===== config.mk =====
export PLATFORM = ihp-sg13g2
export DESIGN_NAME = reg4_write_arbiter
export DESIGN_NICKNAME = d
export VERILOG_FILES = /design/src/rtl/reg4_write_arbiter.sv
export SDC_FILE = /design/constraint.sdc
export NUM_CORES = 1
export LEC_CHECK = 0
export ABC_AREA = 1
export BUFFER_PORTS_ARGS = -buffer_cell sg13g2_buf_4
export CAP_MARGIN = 20
export CORE_AREA = 20 20 102 105
export CTS_CLUSTER_SIZE = 7
export DETAILED_ROUTE_END_ITERATION = 6
export DIE_AREA = 0 0 122 125
export GPL_ROUTABILITY_DRIVEN = 1
export PLACE_DENSITY = 0.66
export SYNTH_ARGS = -nofsm -noshare
export SYNTH_HDL_FRONTEND = slang
export SYNTH_SLANG_ARGS = --single-unit

===== constraint.sdc =====
create_clock -name clk -period 1.15 [get_ports clk]
set_clock_uncertainty 0.05 [all_clocks]
set_input_delay 0.0575 -clock clk [delete_from_list [all_inputs] [get_ports clk]]
set_output_delay 0.0575 -clock clk [all_outputs]
set_load 0.02 [all_outputs]

===== src/rtl/reg4_write_arbiter.sv =====
// Round-robin write arbiter for a shared ce-gated register.
// Grants one requester, drives a single write cycle, then acks.
module reg4_write_arbiter #(
  parameter int N_REQ = 4,
  parameter int WIDTH = 4,
  parameter int IDX_W = 2
) (
  input  logic                   clk,
  input  logic                   clr,
  input  logic [N_REQ-1:0]       req,
  input  logic [N_REQ*WIDTH-1:0] d_in,
  output logic [N_REQ-1:0]       gnt,
  output logic [N_REQ-1:0]       ack,
  output logic                   reg_ce,
  output logic [WIDTH-1:0]       reg_d,
  output logic [IDX_W-1:0]       owner,
  output logic                   busy
);

  typedef enum logic [1:0] {
    IDLE,
    WRITE,
    ACK
  } state_t;

  state_t           state;
  state_t           state_nxt;
  logic [IDX_W-1:0] rr;
  logic [IDX_W-1:0] rr_nxt;
  logic [IDX_W-1:0] owner_nxt;
  logic [IDX_W-1:0] win;
  logic [IDX_W-1:0] cand;
  logic             found;
  logic [N_REQ-1:0] gnt_nxt;
  logic [N_REQ-1:0] ack_nxt;
  logic             reg_ce_nxt;
  logic [WIDTH-1:0] reg_d_nxt;
  logic             busy_nxt;
  logic [WIDTH-1:0] slice [N_REQ];

  for (genvar i = 0; i < N_REQ; i++) begin : g_slice
    assign slice[i] = d_in[i*WIDTH +: WIDTH];
  end

  // First set request strictly after rr, wrapping past N_REQ-1.
  always_comb begin
    found = 1'b0;
    win   = '0;
    cand  = '0;
    for (int k = 1; k <= N_REQ; k++) begin
      cand = IDX_W'((int'(rr) + k) % N_REQ);
      if (!found && req[cand]) begin
        found = 1'b1;
        win   = cand;
      end
    end
  end

  always_ff @(posedge clk or posedge clr) begin
    if (clr) begin
      state <= IDLE;
    end else begin
      state <= state_nxt;
    end
  end

  always_comb begin
    state_nxt  = state;
    rr_nxt     = rr;
    owner_nxt  = owner;
    gnt_nxt    = gnt;
    ack_nxt    = ack;
    reg_ce_nxt = reg_ce;
    reg_d_nxt  = reg_d;
    busy_nxt   = busy;
    unique case (state)
      IDLE: begin
        if (found) begin
          state_nxt  = WRITE;
          rr_nxt     = win;
          owner_nxt  = win;
          gnt_nxt    = N_REQ'(1) << win;
          reg_d_nxt  = slice[win];
          reg_ce_nxt = 1'b1;
          busy_nxt   = 1'b1;
        end
      end
      WRITE: begin
        state_nxt  = ACK;
        reg_ce_nxt = 1'b0;
        ack_nxt    = N_REQ'(1) << owner;
      end
      ACK: begin
        state_nxt = IDLE;
        gnt_nxt   = '0;
        ack_nxt   = '0;
        busy_nxt  = 1'b0;
      end
      default: begin
        state_nxt = IDLE;
      end
    endcase
  end

  always_ff @(posedge clk or posedge clr) begin
    if (clr) begin
      rr     <= IDX_W'(N_REQ - 1);
      owner  <= '0;
      gnt    <= '0;
      ack    <= '0;
      reg_ce <= 1'b0;
      reg_d  <= '0;
      busy   <= 1'b0;
    end else begin
      rr     <= rr_nxt;
      owner  <= owner_nxt;
      gnt    <= gnt_nxt;
      ack    <= ack_nxt;
      reg_ce <= reg_ce_nxt;
      reg_d  <= reg_d_nxt;
      busy   <= busy_nxt;
    end
  end

endmodule

==> impl_metrics.py <==
metrics = {
    "worst_setup_path": {
        "crit_arrival_ns": 1.36,
        "crit_type": "reg2reg",
        "critPathLaunchType": "flop",
        "end_kind": "flop",
        "required_ns": 1.17,
        "cp_max_fo": 7,
    },
    "run_status": {
        "violations": "negative setup slack",
        "status": "complete, but fails checks",
    },
    "routing": {
        "ant_nets": 0,
        "num_vias": 1270,
        "drcViolationCount": 0,
        "dr.pass1.iters": 4,
        "routed_via_density": 5.04,
        "totalWireLength_microns": 4780,
        "routedWlPerCell_microns": 19.0,
        "drtIter0Drc": 39,
    },
    "placement": {
        "portBuffers": 37,
        "post-dp-hpwl_microns": 3820,
        "place_congestion": 0.560,
        "pre_cts_slack_ns": -0.196,
    },
    "timing": {
        "hold_viol_final": 0,
        "drv_fanout": 0,
        "timing.slew.headroom_pct": 90.2,
        "rsz0062_at_grt": "yes",
        "worstMarginPinSlew_ns": 0.245,
        "fmax_ghz": 0.744,
        "period_needed_ns": 1.34,
        "holdWs_ns": 0.0781,
        "final-setup-viol-count": 12,
        "maxSlewViolCount": 0,
        "min_period_over_period_pct": 117,
        "finalWorstSetupSlack_ns": -0.194,
    },
    "floorplan": {
        "rows": 21,
        "io_pins": 38,
        "core_area_sq_mm": 0.00648,
        "die_area_sq_mm": 0.0153,
        "fp.dieW_microns": 122,
        "tap-cell-count": 0,
        "fp.dieH_microns": 125,
        "start_util_pct": 35.4,
    },
    "synth": {
        "yosys_warnings": 1,
        "synth_area_sq_mm": 0.00230,
        "syn-instance-count": 166,
        "synth_nets": 188,
        "syn_area_per_cell_sq_um": 13.8,
        "ys_seq_elements": 20,
        "synth_cell_types": 25,
        "ys.flop_type": "dfrbpq_1",
        "yosysSeqAreaShare_pct": 42.7,
    },
    "cells_and_area": {
        "nets": 273,
        "mostFrequentLayoutCells": "buf_4 (42), buf_1 (37), nand2_1 (25)",
        "fillers": 383,
        "diodes": 0,
        "area_delta_synth_final_pct": 43.8,
        "drive_gt1_share_pct": 34.9,
        "final_common_cell": "buf_4",
    },
    "flow_run": {
        "drv_cap": 0,
    },
    "hold_path": {
        "hp-class": "in2async",
    },
    "grt": {
        "grt_usage_pct": 4.40,
        "grt_max_degree": 9,
        "antenna_found_initial": 0,
        "grt_pass1_vias": 1345,
        "grt_pass1_wl_microns": 7510,
        "overflow": 0,
    },
    "cts": {
        "cts_tree": "done",
        "clk_pin_slew_worst_paths_ns": 0.04,
        "clk_latency_ns": 0.19,
        "htreeDepth": 2,
        "cts_root_buf": "buf_4",
        "clock_path_buffers": 2,
        "cts_buffers": 5,
        "numClockSinks": 20,
    },
}
Yosys cell counts, types with 2 or more instances:
cell / instances / area share (%)
a21oi_2: 2 / 1.3
inv_1: 20 / 4.7
nand3_1: 17 / 6.7
a21o_1: 5 / 2.8
o21ai_1: 8 / 3.2
nand2b_1: 3 / 1.2
dfrbpq_1: 20 / 43
nand4_1: 5 / 2.4
a21oi_1: 4 / 1.6
nor2_2: 5 / 2.4
nor2b_1: 6 / 2.4
nor2_1: 18 / 5.7
inv_4: 2 / 0.95
nand2_1: 30 / 9.5
nand2_2: 11 / 5.2
worst max-delay path, stage by stage (launching register included):
cell and delay, ns:
dfrbpq_2 0.24, buf_2 0.11, xor2_1 0.13, nand2_2 0.07, nand2_2 0.06, nand2_2 0.05, nand3_1 0.06, nand2_2 0.11
nor2_2 0.13, a21oi_1 0.08, nor2b_1 0.08, nor2_1 0.05
final timing paths:
| check | from | end | slack, ns | cells after the start |
|---|---|---|---|---|
| worst max-delay path | rr[0] | reg_d[0] | -0.19 | 11 |
| worst min-delay path | clr | busy | 0.08 | 2 |
| worst max register to register | rr[0] | reg_d[0] | -0.19 | 11 |
| worst min register to register | state[1] | state[1] | 0.22 | 1 |
| max in group asynchronous | clr | reg_d[0] | 0.66 | 3 |
| min in group clk | d_in[11] | reg_d[3] | 0.09 | 5 |
per-stage QoR:
step | utilization [%] | setup TNS (ns) | cells | area, sq um
2_1_floorplan | - | -0.352 | 166 | 2310
3_3_place_gp | 46.8 | -1.56 | 231 | 3030
3_5_place_dp | 46.8 | -1.78 | 231 | 3030
4_1_cts | 49.6 | -1.75 | 242 | 3210
5_1_grt | 51.0 | -3.02 | 252 | 3300
6_report | 51.0 | -1.71 | 252 | 3300
registers in the layout, indices dropped and copies added, names as in the netlist:
register / count
reg_d: 4
rr: 2
reg_ce: 1
state: 2
busy: 1
owner: 2
gnt: 4
ack: 4
layout make-up:
type | count | area (sq um) | area share, %
Multi-Input combinational cell | 120 | 1140 | 34.5
Sequential cell | 20 | 982 | 29.7
Timing Repair Buffer | 81 | 947 | 28.7
Inverter | 23 | 140 | 4.23
Clock buffer | 8 | 94.3 | 2.86
layer usage:
metal   routed length, microns  up-vias  track usage [%]
Metal1                       -      718                -
Metal2                    2380      527             9.81
Metal3                    2290       25             7.94
Metal4                     108        0                0
Metal5                       0        -                0
timing repair:
item / in CTS / in global routing
pin swaps: 7 / 4
hold buffers: 0 / 0
setup buffers: 3 / 11
endpoints found under the setup margin: 15 / 15
resized for setup: 14 / 4
cell families (layout without fill, tap and decap cells):
family	after synthesis	in the layout	share of synthesized area [%]
xor gates and xnor gates	2	2	1.26
DFF	20	20	42.7
AOI/OAI and AO/OA	19	19	8.77
buffers and inverters	26	112	9.64
and+or+nand+nor	99	99	37.6
Power is not shown: default switching activity piles up to over one toggle a cycle in this logic, so the estimate is an artifact.
